===== src/rtl/byte_frame_receiver.sv =====
// Byte-bus frame receiver: hunts for SOF, parses length/payload/checksum, flags pass/fail.
// Optional frame/error statistics counters when BYTE_FRAME_RECEIVER_STATS_EN is defined.
module byte_frame_receiver #(
  parameter logic [7:0] SOF     = 8'h42,
  parameter int         MAX_LEN = 16,
  parameter int         TIMEOUT = 8
) (
  input  logic        clk,
  input  logic        rst,
  input  logic [7:0]  a,
  input  logic        a_vld,
  output logic [7:0]  pay_data,
  output logic        pay_vld,
  output logic        frame_ok,
  output logic        frame_err,
  output logic [1:0]  err_code,
  output logic        busy
`ifdef BYTE_FRAME_RECEIVER_STATS_EN
  ,
  output logic [15:0] frame_cnt,
  output logic [15:0] err_cnt
`endif
);

  typedef enum logic [1:0] {IDLE, LEN, PAY, CHK} state_t;

  localparam logic [7:0] MAX_LEN_B   = MAX_LEN[7:0];
  localparam logic [7:0] IDLE_LIMIT  = 8'(TIMEOUT - 1);
  localparam logic [1:0] CODE_LEN    = 2'd1;
  localparam logic [1:0] CODE_CHK    = 2'd2;
  localparam logic [1:0] CODE_TMO    = 2'd3;

  // Checksum accumulation wraps modulo 256; the carry is intentionally dropped.
  function automatic logic [7:0] add_wrap8(input logic [7:0] x, input logic [7:0] y);
    logic [8:0] s;
    s = {1'b0, x} + {1'b0, y};
    return s[7:0];
  endfunction

  state_t     state, state_nxt;
  logic [7:0] len_cnt, len_nxt;
  logic [7:0] sum, sum_nxt;
  logic [7:0] idle_cnt, idle_nxt;
  logic [7:0] pay_data_nxt;
  logic       pay_vld_nxt, ok_nxt, err_nxt;
  logic [1:0] code_nxt;

  always_comb begin
    state_nxt    = state;
    len_nxt      = len_cnt;
    sum_nxt      = sum;
    idle_nxt     = idle_cnt;
    pay_data_nxt = pay_data;
    pay_vld_nxt  = 1'b0;
    ok_nxt       = 1'b0;
    err_nxt      = 1'b0;
    code_nxt     = err_code;

    if (state == IDLE) begin
      idle_nxt = 8'd0;
      if (a_vld && (a == SOF)) begin
        state_nxt = LEN;
        sum_nxt   = 8'd0;
      end
    end else if (!a_vld) begin
      // Consecutive idle cycles inside a frame; the TIMEOUT-th one aborts it.
      if (idle_cnt == IDLE_LIMIT) begin
        state_nxt = IDLE;
        idle_nxt  = 8'd0;
        err_nxt   = 1'b1;
        code_nxt  = CODE_TMO;
      end else begin
        idle_nxt = idle_cnt + 8'd1;
      end
    end else begin
      idle_nxt = 8'd0;
      case (state)
        LEN: begin
          if (a > MAX_LEN_B) begin
            state_nxt = IDLE;
            err_nxt   = 1'b1;
            code_nxt  = CODE_LEN;
          end else if (a == 8'd0) begin
            state_nxt = CHK;
            sum_nxt   = 8'd0;
          end else begin
            state_nxt = PAY;
            len_nxt   = a;
            sum_nxt   = a;
          end
        end
        PAY: begin
          pay_data_nxt = a;
          pay_vld_nxt  = 1'b1;
          sum_nxt      = add_wrap8(sum, a);
          len_nxt      = len_cnt - 8'd1;
          if (len_cnt == 8'd1) state_nxt = CHK;
        end
        CHK: begin
          state_nxt = IDLE;
          if (a == sum) begin
            ok_nxt = 1'b1;
          end else begin
            err_nxt  = 1'b1;
            code_nxt = CODE_CHK;
          end
        end
        default: state_nxt = IDLE;
      endcase
    end
  end

  always_ff @(posedge clk) begin
    if (rst) begin
      state     <= IDLE;
      len_cnt   <= 8'd0;
      sum       <= 8'd0;
      idle_cnt  <= 8'd0;
      pay_data  <= 8'h00;
      pay_vld   <= 1'b0;
      frame_ok  <= 1'b0;
      frame_err <= 1'b0;
      err_code  <= 2'd0;
      busy      <= 1'b0;
    end else begin
      state     <= state_nxt;
      len_cnt   <= len_nxt;
      sum       <= sum_nxt;
      idle_cnt  <= idle_nxt;
      pay_data  <= pay_data_nxt;
      pay_vld   <= pay_vld_nxt;
      frame_ok  <= ok_nxt;
      frame_err <= err_nxt;
      err_code  <= code_nxt;
      busy      <= (state_nxt != IDLE);
    end
  end

`ifdef BYTE_FRAME_RECEIVER_STATS_EN
  function automatic logic [15:0] sat_inc16(input logic [15:0] v);
    return (v == 16'hFFFF) ? v : v + 16'd1;
  endfunction

  // Counters advance on the same edge that raises the matching pulse.
  always_ff @(posedge clk) begin
    if (rst) begin
      frame_cnt <= 16'd0;
      err_cnt   <= 16'd0;
    end else begin
      if (ok_nxt)  frame_cnt <= sat_inc16(frame_cnt);
      if (err_nxt) err_cnt   <= sat_inc16(err_cnt);
    end
  end
`endif

endmodule


===== config.mk =====
export PLATFORM = asap7
export DESIGN_NAME = byte_frame_receiver
export DESIGN_NICKNAME = d
export VERILOG_FILES = /design/src/rtl/byte_frame_receiver.sv
export SDC_FILE = /design/constraint.sdc
export NUM_CORES = 1
export LEC_CHECK = 0
export ABC_AREA = 0
export BUFFER_PORTS_ARGS = -buffer_cell BUFx2_ASAP7_75t_R
export CAP_MARGIN = 20
export CORE_ASPECT_RATIO = 0.7
export CORE_MARGIN = 1
export CORE_UTILIZATION = 62
export CORNER = TC
export CTS_BUF_LIST = BUFx8_ASAP7_75t_R
export DETAILED_ROUTE_END_ITERATION = 8
export PLACE_DENSITY = 0.88
export RECOVER_POWER = 25
export SLEW_MARGIN = 0
export SYNTH_ARGS = -nofsm -noshare
export SYNTH_HDL_FRONTEND = slang
export SYNTH_SLANG_ARGS = --single-unit

===== constraint.sdc =====
# times in ps, capacitances in fF
create_clock -name clk -period 420 [get_ports clk]
set_clock_uncertainty 5 [all_clocks]
set_input_delay 21 -clock clk [delete_from_list [all_inputs] [get_ports clk]]
set_output_delay 21 -clock clk [all_outputs]
set_load 3 [all_outputs]

Word level (Yosys, flattened, before mapping):

Index checks and enable logic that the tools add are counted.

* bits in registers: 40
* input port bits: 11
* output and inout bits: 14

* $add $sub $neg: 3
* order comparisons: 1
* equality and inequality tests: 14
* muxes and demuxes: 29
* bitwise operators: 3
* reduce and logical (&&, ||, !) cells: 16

Operators with widths (number)
* $mux 8: 7
* $pmux 8 s2: 2
* $mux 2: 10
* $reduce_and 5->1: 2
* $ne 3x3->1 const B: 3
* $add 8x1->8 const B: 1
* $add 8x8->8: 1
* $eq 8x1->1 const B: 1
* $eq 8x3->1 const B: 1
* $eq 8x7->1 const B: 1
* $eq 8x8->1: 1
* $gt 8x5->1 const B: 1
* $logic_not 8->1: 1
* $pmux 2 s2: 2
* $reduce_bool 2->1: 4
* $reduce_or 4->1: 2
* $sub 8x1->8 const B: 1
* $mux 1: 7
* $eq 2x2->1 const B: 2
* $ne 2x2->1 const B: 2
* $reduce_and 4->1: 1
* $ne 3x1->1 const B: 1
* $not 1->1: 3
* $reduce_and 3->1: 1
* 8 further kinds: 8

Depth between registers and ports, before layout:

Gate-level depths: netlist of run 1.

* depth in word-level cells: 7
* mapped depth: 9

Least setup slack after synthesis of run 1:

No wires, ideal clock.

* kind: flip-flop to flip-flop
* from: reg sum[0]
* to: reg sum[6]
* arrival time: 295.8 ps
* setup slack: 99.2 ps
* cell stages (with the launch flop): 10
* path buffers: 0
* clock period less this slack: 320.8 ps
* cell sequence: DFFHQNx1 INVx1 AND2x2 FAx1 INVx1 MAJx2 AO221x1 NAND2x1 AO32x1 OA31x2

* word-level cells in the longest chain between the ends: 4

RTL lines
* start, declared: RTL line 42 `logic [7:0] sum, sum_nxt;`
* start signal, assigned: RTL line 128 `sum <= sum_nxt;`
* $add 8x8->8: RTL line 36 `s = {1'b0, x} + {1'b0, y};`
* $pmux 8 s2: RTL line 77 `case (state)`
* $mux 8: RTL line 65 `end else if (!a_vld) begin`
* $mux 8: RTL line 59 `if (state == IDLE) begin`

No other way between the ends. The select of a mux whose other input is x is not followed.
A chain may end at the register's enable or synchronous reset.

Final worst setup path of run 1:

Ends and elaborated chain as after synthesis.

==> results.md, run 1 <==
* Sequential fraction of the synthesis area at 29.50%
* Fin nets at 347
* CP Capture Type: flop
* Synth-to-layout area growth at 6.637%
* Seq cells post-synth at 40
* Num ports at 25
* Slew HR at 50.69%
* Die width at ~12 um
* Placement Setup Slack at 80.16 ps
* Syn Inst Count at 321
* Most frequent CP cell: INVx1
* Worst Hold Depth at 3
* Stages on worst setup path at 9
* Root Buffer Master: BUFx8
* Post-CTS Hold Buffers at 1
* P_sw at 0.05153 mW
* Clk sink count at 40
* Area leader, netlist: DFFHQNx1
* 1st-iter DRT viols at approximately 100
* WL final at 781 um
* Pwr/cell area at between 5000 and 6000 mW/mm2
* Reg2Reg Depth at 9
* Total negative slack at 0 ps
* Switching Share at 24.01%
* Placed Area at 41.07 um2
* Period utilization at 80.20%
* First-pass detailed-route iteration total at 4
* Cell Int Power at 0.1630 mW
* Seq pwr share at 52.7%
* Final Critical Period at 336.9 ps
* Endpoints failing setup at 0
* CP top delay family: compound AO/OA/AOI/OAI gates
* Total power at 0.2146 mW
* Setup ws final at around 83 ps
* Final hold violations at 0
* CP max stage cell: DFFHQNx1
* Drt via density at 7.731
* Most common cell after layout, fill and taps aside: INVx1
* Actual slew at the worst max-slew pin at 157.8 ps
* Fillcell total at 301
* Drc violations at 0
* Cell Area, Synth at 39.54 um2
* CP cell instances: INVx1 -> AND2x2 -> FAx1 -> INVx1 -> MAJx2 -> AO221x1 -> NAND2x1 -> AO32x1 -> OA31x2
* Full die area at ~100 um2
* Syn avg cell area at about 0.12 um2
* Gate power share at 8.7%
* Clk pwr share at between 30% and 40%
* Yosys top cell area share at 29.50%
* Critical Path RT at 453 ps
* First-pass GRT wire length at 1279 um
* Synth cell types at 37
* Post-CTS Resized at 0
* Critical path's largest stage delay at around 64 ps
* Worst skew pair latency at just under 50 ps
* Area contributors post-synth: DFFHQNx1 29%, NAND2x1 5.5%, AND2x2 5.1%
* Multi-input logic area at 24.20 um2
* Crit path DAT at around 370 ps
* Buf/Inv on CP at 2
* Largest net degree at the start of global routing at 24
* Layout cell share with drive strength beyond 1 at 33.73%
* Hpwl dp at 581.3 um
* CP max FO at 4
* Final core occ at 68.47%
* Vias in the first global route at 2,655
* Clk buf depth at 2
* Core Region at 61.59 um2
* Starting Density at 64.20%
* Fin area at 42.17 um2
* Die Ht at 8.682 um
* GRT overflow at 0
* Worst Setup Path Type: reg2reg
* Setup Fix Bufs, Post-CTS at 0
* # diodes at 0
* Hold Path Class: in2reg
* Maximum vdd drop at ~2.2 mV
* Vias at 2,961
* Final ANT Viol Nets at 0
* Synth Warn # at 1
* Outcome: completed
* GRT Util Overall at 9.754%
* Wire per inst at 2.039 um
* Placer Congestion at 0.5701
* Most frequent cells in the layout: 43 x INVx1, 40 x DFFHQNx1, 25 x NAND2x1, 25 x BUFx2, 23 x AND2x2
* Total of max-cap violations at 0
* P_leak at 39.65 nW
* Synth Net Count at 333
* Num CTS Buffers at 5
* Unrepaired setup endpoints after global routing: false
* # rows at 24
* Clk slew on worst S/H paths at 17 ps
* Nature of the critical path startpoint: flop
* Final slew viol count at 0
* Fmax at 2969 MHz
* IO buf count at 24
* CTS tree: done
* Total area of sequential cells at around 12 um2
* Htree depth at 2
==> kinds of logic after synthesis <==
logic type               Yosys count  synth area share, %
XOR/XNOR                          15                6.084
adder cells (fa/ha/maj)            4                1.512
buffers and inverters             63                9.292
flip-flops                        40                29.50
AO/OA/AOI/OAI                     89                27.69
AND/OR/NAND/NOR                  110                25.92
==> metal layers <==
metal	up-vias	GRT usage [%]	share of wire [%]	routed length (um)
M1	1158	-	-	-
M2	1553	23.98	38	299
M3	224	18.38	46	359
M4	26	3.286	13	105
M5	0	1.626	1.9	15
M6	0	0	0	0
M7	-	0	0	0
==> tightest hold or removal path, cell delays in order <==
cell      delay (ps)
BUFx2             25
NOR2x1            17
AOI211x1          12
==> cell usage after synthesis <==
cell	count
BUFx4f	1
AO222x2	1
OAI22x1	1
AND2x2	23
AND5x1	4
OR3x1	9
AND3x1	16
AOI211x1	3
AO21x1	15
AO211x2	1
AOI21x1	6
AO221x1	3
OA22x2	1
NAND3x1	1
OA31x2	3
MAJx2	3
NOR2x1	8
AND2x4	2
AO22x1	8
DFFHQNx1	40
AND4x1	9
AO32x1	8
INVx1	43
AOI221x1	2
OA222x2	1
OA211x2	15
BUFx6f	4
XOR2x2	12
OR2x2	4
NAND2x1	25
OAI21x1	11
OA21x2	10
FAx1	1
OR5x1	4
XNOR2x2	3
BUFx2	15
OR4x1	5
==> stage by stage <==
stage,hold WS [ps],cells
after floorplan,33.84,321
after global placement,51.73,375
after detailed placement,52.28,375
after CTS,9.522,383
after global routing,10.68,383
final,8.732,383
==> worst paths after layout <==
path / from / to / slack, ps
setup / recovery: sum[0]$_SDFFE_PP0P_ / sum[6]$_SDFFE_PP0P_ / 83
setup reg to reg: sum[0]$_SDFFE_PP0P_ / sum[6]$_SDFFE_PP0P_ / 83
hold / removal: a[0] / pay_data[0]$_SDFFE_PP0P_ / 9
hold reg to reg: pay_data[0]$_SDFFE_PP0P_ / pay_data[0]$_SDFFE_PP0P_ / 56
==> power groups by stage <==
stage / Clock, mW / Combinational (mW) / Sequential [mW]
after floorplan: 0 / 0.0164 / 0.117
after global placement: 0 / 0.0183 / 0.117
after detailed placement: 0 / 0.0184 / 0.117
after CTS: 0.0826 / 0.0186 / 0.113
after global routing: 0.0856 / 0.0195 / 0.113
final: 0.0828 / 0.0187 / 0.113
==> flip-flops by register name (all words and copies together) (netlist names) <==
name	flops
sum	8
busy	1
len_cnt	8
idle_cnt	8
frame_err	1
err_code	2
pay_vld	1
state	2
pay_data	8
frame_ok	1
==> final cells by class <==
type / count / area share [%]
tap: 48 / 3.319
sequential: 40 / 27.66
clock buffer: 5 / 2.075
timing repair buffer: 27 / 4.737
multi-input combinational: 218 / 57.40
clock inverter: 2 / 0.3458
inverter: 43 / 4.461
Power figures use the tool's default switching activity.
==> run 2, diff against run 1 <==
clock period = 330 ps   (was 420 ps; I/O delays follow)
==> run 2 against run 1 <==
  * Clock-buffer cell count is the same
  * Clock power grew 27%
  * Hold slack got worse by 0.94 ps
  * Sequential share of layout area fell by 0.89 points
  * Global-route usage is the same
  * Non-clock buffer count rose by 16
  * Largest power group unchanged
==> results.md, run 2 (synthesis results as in run 1) <==
* Wire per inst at 1.947 um (-4.5%)
* Placed Area at 42.47 um2 (+3.4%)
* Synth-to-layout area growth at 10.18%
* WL M4 at 113 um (+7.6%)
* Endpoints failing setup at 0 (unchanged)
* GRT Util Overall at 9.754% (unchanged)
* Total area of sequential cells at 11.66 um2 (unchanged)
* Setup Fix Bufs, Post-CTS at 0 (unchanged)
* Post-CTS Hold Buffers at 1 (unchanged)
* Core Region at 61.59 um2 (unchanged)
* Clk slew on worst S/H paths at 17 ps (about the same)
* Post-CTS Resized at 0 (unchanged)
* Unrepaired setup endpoints after global routing: false
* Vias at 3,043 (+2.8%)
* # rows at 24 (unchanged)
* Total negative slack at 0 ps (unchanged)
* Maximum vdd drop at 2.322 mV (+5.4%)
* WL M2 at 296 um (-1.0%)
* CP max FO at 3 (-1)
* First-pass detailed-route iteration total at 3 (-1)
* DR WL M3 at 350 um (-2.5%)
* Placer Congestion at 0.5483 (-3.8%)
* Slew HR at 51.71% (+1.0 points)
* Layout cell share with drive strength beyond 1 at 36.75% (+3.0 points)
* 1st-iter DRT viols at 60 (-42%)
* Drt via density at 7.627 (-1.4%)
* Final ANT Viol Nets at 0 (unchanged)
* GRT overflow at 0 (unchanged)
* Drc violations at 0 (unchanged)
* Period utilization at 94.51% (+14 points)
* IO buf count at 24 (unchanged)
* Vias in the first global route at 2,768 (+4.3%)
* Outcome: completed
* Most common cell after layout, fill and taps aside: INVx1
* Fmax at 3206 MHz (+8.0%)
* Multi-input logic area at 24.20 um2 (unchanged)
* Worst Setup Path Type: reg2reg
* Num ports at 25 (unchanged)
* Clk buf depth at 2 (unchanged)
* Die Ht at 8.682 um (unchanged)
* Num CTS Buffers at 5 (unchanged)
* P_leak at 42.34 nW (+6.8%)
* Worst skew pair latency at 49 ps (about the same)
* Final hold violations at 0 (unchanged)
* Final Critical Period at 311.9 ps (-24.98 ps)
* Fillcell total at 319 (+6.0%)
* Actual slew at the worst max-slew pin at 154.5 ps (-3.243 ps)
* Largest net degree at the start of global routing at 24 (unchanged)
* CP Capture Type: flop
* WL final at 777 um (-0.51%)
* Clk sink count at 40 (unchanged)
* Die width at 11.55 um (unchanged)
* First-pass GRT wire length at 1287 um (+0.63%)
* Pwr/cell area at 6304 mW/mm2 (+24%)
* Full die area at 100.2 um2 (unchanged)
* Final slew viol count at 0 (unchanged)
* Htree depth at 2 (unchanged)
* Hold Path Class: in2reg
* Crit path DAT at 343 ps (-27 ps)
* Fin area at 43.57 um2 (+3.3%)
* Root Buffer Master: BUFx8
* # diodes at 0 (unchanged)
* Fin nets at 363 (+4.6%)
* Total of max-cap violations at 0 (unchanged)
* CTS tree: done
* Critical Path RT at 361 ps (-92 ps)
* Nature of the critical path startpoint: flop
* Most frequent cells in the layout: 43 x INVx1, 40 x DFFHQNx1, 25 x NAND2x1, 25 x BUFx2, 23 x AND2x2
* Hpwl dp at 582.5 um (+0.21%)
* Starting Density at 64.20% (unchanged)
==> run 2: cell count changes in the layout (fill, tap and decap cells not counted) <==
cell,change
BUFx3,+16
==> run 2: cell type report <==
cell class	instances	share of cell area [%]
tap	48	3.213
sequential	40	26.77
multi-input combinational	218	55.56
inverter	43	4.317
clock buffer	5	2.008
clock inverter	2	0.3347
timing repair buffer	43	7.798
==> run 2: final timing paths <==
kind / end / slack (ps) / depth (start not counted) / from
worst max register to register: sum[6]$_SDFFE_PP0P_ / 18 / 9 / sum[0]$_SDFFE_PP0P_
worst min register to register: pay_data[0]$_SDFFE_PP0P_ / 56 / 1 / pay_data[0]$_SDFFE_PP0P_
worst min-delay path: pay_data[1]$_SDFFE_PP0P_ / 8 / 2 / a[1]
worst max-delay path: sum[6]$_SDFFE_PP0P_ / 18 / 9 / sum[0]$_SDFFE_PP0P_
==> run 2: metal layers <==
| metal | vias to the layer above | track usage (%) | part of all wire (%) |
|---|---|---|---|
| M7 | - | 0 | 0 |
| M6 | 0 | 0 | 0 |
| M5 | 0 | 2.294 | 2.2 |
| M4 | 21 | 3.365 | 15 |
| M3 | 228 | 17.73 | 45 |
| M2 | 1604 | 24.08 | 38 |
| M1 | 1190 | - | - |
==> run 2: worst max-delay path, cell delays in order, from the launching register on <==
cell      delay [ps]
DFFHQNx1          56
INVx1             15
AND2x2            25
FAx1              27
INVx1             24
MAJx2             32
AO221x1           38
NAND2x1           20
AO32x1            28
OA31x2            29
==> run 2: power by group <==
group / internal [mW] / switching [mW]
Clock: 0.0541 / 0.0507
Sequential: 0.144 / 0.000121
Combinational: 0.0109 / 0.0148
Total: 0.209 / 0.0656
==> run 2: per-stage QoR <==
step           cells  util [%]  worst slack, ps  hold slack, ps  power, mW
6_report         399     70.74            18.12           7.796     0.2746
5_1_grt          399     70.74            10.77           7.726     0.2803
4_1_cts          399     70.74            23.33           7.897     0.2749
3_5_place_dp     391     68.96            21.76           49.12     0.1742
3_3_place_gp     391     68.96            28.83           48.12     0.1741
2_1_floorplan    321         -            9.235           29.34     0.1699
==> run 3, diff against run 2 <==
CORE_UTILIZATION = 35   (was 62)
GPL_ROUTABILITY_DRIVEN = 0   (was default)
PLACE_DENSITY = 0.57   (was 0.88)
==> run 3 against run 2 <==
  * Final cell count up 5.5%
  * Cell area up 2.7%
  * Utilization down 30 points
  * Fmax up 3.1%
  * Sequential share of layout area down 0.71 points
  * Via count up 1.8%
  * Register-to-register slack better by 9 ps
  * Clock power up 18%
  * Sequential power about the same
  * Flip-flop and latch count unchanged
  * Non-clock buffer count up 5
  * Combinational power up 5%
==> results.md, run 3 (synthesis results as in run 1) <==
* Outcome: completed
* Final ANT Viol Nets at 0 (unchanged)
* Fin area at 44.75 um2 (+2.7%)
* Fillcell total at 553 (+73%)
* 1st-iter DRT viols at 52 (-13%)
* Unrepaired setup endpoints after global routing: false
* Crit path DAT at 335 ps (-8 ps)
* First-pass GRT wire length at 1373 um (+6.7%)
* Critical path's largest stage delay at 55 ps (about the same)
* Worst Setup Path Type: reg2reg
* Full die area at 160.2 um2 (+60%)
* Total of max-cap violations at 0 (unchanged)
* Final Critical Period at 302.4 ps (-9.489 ps)
* Clk slew on worst S/H paths at 17 ps (about the same)
* Fin nets at 368 (+1.4%)
* GRT overflow at 0 (unchanged)
* CP max stage cell: DFFHQNx1
* Post-CTS Resized at 0 (unchanged)
* P_leak at 43.46 nW (+2.7%)
* Setup Fix Bufs, Post-CTS at 0 (unchanged)
* Core Region at 109.2 um2 (+77%)
* Hold Path Class: in2reg
* Fmax at 3307 MHz (+3.1%)
* Htree depth at 2 (unchanged)
* Clk buf depth at 2 (unchanged)
* First-pass detailed-route iteration total at 3 (unchanged)
* Pwr/cell area at 6597 mW/mm2 (+4.6%)
* Die Ht at 10.89 um (+25%)
* Drc violations at 0 (unchanged)
* Min Hold Slack at 11.71 ps (+3.911 ps)
* Critical Path RT at 362 ps (+2 ps)
* Num CTS Buffers at 5 (unchanged)
* Synth-to-layout area growth at 13.16%
* Actual slew at the worst max-slew pin at 145.1 ps (-9.469 ps)
* WL final at 868 um (+12%)
* Worst skew pair latency at 49 ps (about the same)
* Die width at 14.70 um (+27%)
* Clk sink count at 40 (unchanged)
* Drt via density at 7.361 (-3.5%)
* CTS tree: done
* Period utilization at 91.63% (-2.9 points)
* Most frequent cells in the layout: 43 x INVx1, 40 x DFFHQNx1, 25 x NAND2x1, 25 x BUFx2
* # rows at 32 (+33%)
* Endpoints failing setup at 0 (unchanged)
* Layout cell share with drive strength beyond 1 at 37.82% (+1.1 points)
* Starting Density at 36.22% (-28 points)
* Final hold violations at 0 (unchanged)
* CP cell instances: INVx1 -> AND2x2 -> FAx1 -> INVx1 -> MAJx2 -> AO221x1 -> NAND2x1 -> AO32x1 -> OA31x2
* Most common cell after layout, fill and taps aside: INVx1
* Vias in the first global route at 2,755 (-0.47%)
* CP Capture Type: flop
* Slew HR at 54.67% (+3.0 points)
* Largest net degree at the start of global routing at 22 (-8.3%)
* Post-CTS Hold Buffers at 1 (unchanged)
* Total negative slack at 0 ps (unchanged)
* Total power at 0.2952 mW (+7.5%)
* GRT Util Overall at 6.769% (-3.0 points)
* Most frequent CP cell: INVx1
* Final non-filler cell total at 421 (+5.5%)
* Placed Instances at 412 (+5.4%)
* Hpwl dp at 662.8 um (+14%)
* # diodes at 0 (unchanged)
* Placed Area at 43.38 um2 (+2.1%)
* Buf/Inv on CP at 2 (unchanged)
* CP max FO at 3 (unchanged)
* Num ports at 25 (unchanged)
* Wire per inst at 2.062 um (+5.9%)
* Final slew viol count at 0 (unchanged)
* IO buf count at 24 (unchanged)
* Vias at 3,099 (+1.8%)
* CP top delay family: compound AO/OA/AOI/OAI gates
* Maximum vdd drop at 2.137 mV (-8.0%)
* Nature of the critical path startpoint: flop
* Root Buffer Master: BUFx8
[run 3: cell count changes in the layout (fill, tap and decap cells not counted)]
| cell | delta |
|---|---|
| BUFx3 | +5 |
| INVx3 | -1 |
| BUFx8 | +2 |
[run 3: worst paths after layout]
path | start | depth (start not counted) | slack (ps) | end
worst max register to register | sum[0]$_SDFFE_PP0P_ | 9 | 28 | sum[6]$_SDFFE_PP0P_
worst max-delay path | sum[0]$_SDFFE_PP0P_ | 9 | 28 | sum[6]$_SDFFE_PP0P_
worst min-delay path | a[6] | 2 | 12 | pay_data[6]$_SDFFE_PP0P_
worst min register to register | pay_data[0]$_SDFFE_PP0P_ | 1 | 54 | pay_data[0]$_SDFFE_PP0P_
[run 3: layout make-up]
type	instances	area, um2	area share, %
multi-input combinational	218	24.20	54.09
timing repair buffer	48	3.835	8.570
tap	64	1.866	4.171
clock buffer	7	1.225	2.737
sequential	40	11.66	26.07
clock inverter	1	0.07290	0.1629
inverter	43	1.881	4.203
[run 3: worst reg2reg max path: stages (launching register included)]
cell and delay, ps:
DFFHQNx1 55, INVx1 16, AND2x2 25, FAx1 26
INVx1 24, MAJx2 32, AO221x1 35, NAND2x1 18
AO32x1 27, OA31x2 29
[run 3: stage by stage]
step,worst slack [ps],util [%]
after global routing,20.33,40.99
after CTS,28.92,40.99
after floorplan,9.235,-
after global placement,28.27,39.73
after detailed placement,26.07,39.73
final,27.61,40.99
[run 3: metal layers]
layer,vias up,GRT usage (%),wire length [um]
M1,1201,-,-
M7,-,0,0
M3,182,10.78,348
M5,0,1.702,21
M2,1693,18.62,408
M4,23,2.283,90
M6,0,0,0
[run 3: power by group]
group	internal, mW	switching [mW]
combinational	0.0116	0.0155
clock	0.0730	0.0511
sequential	0.144	0.000119
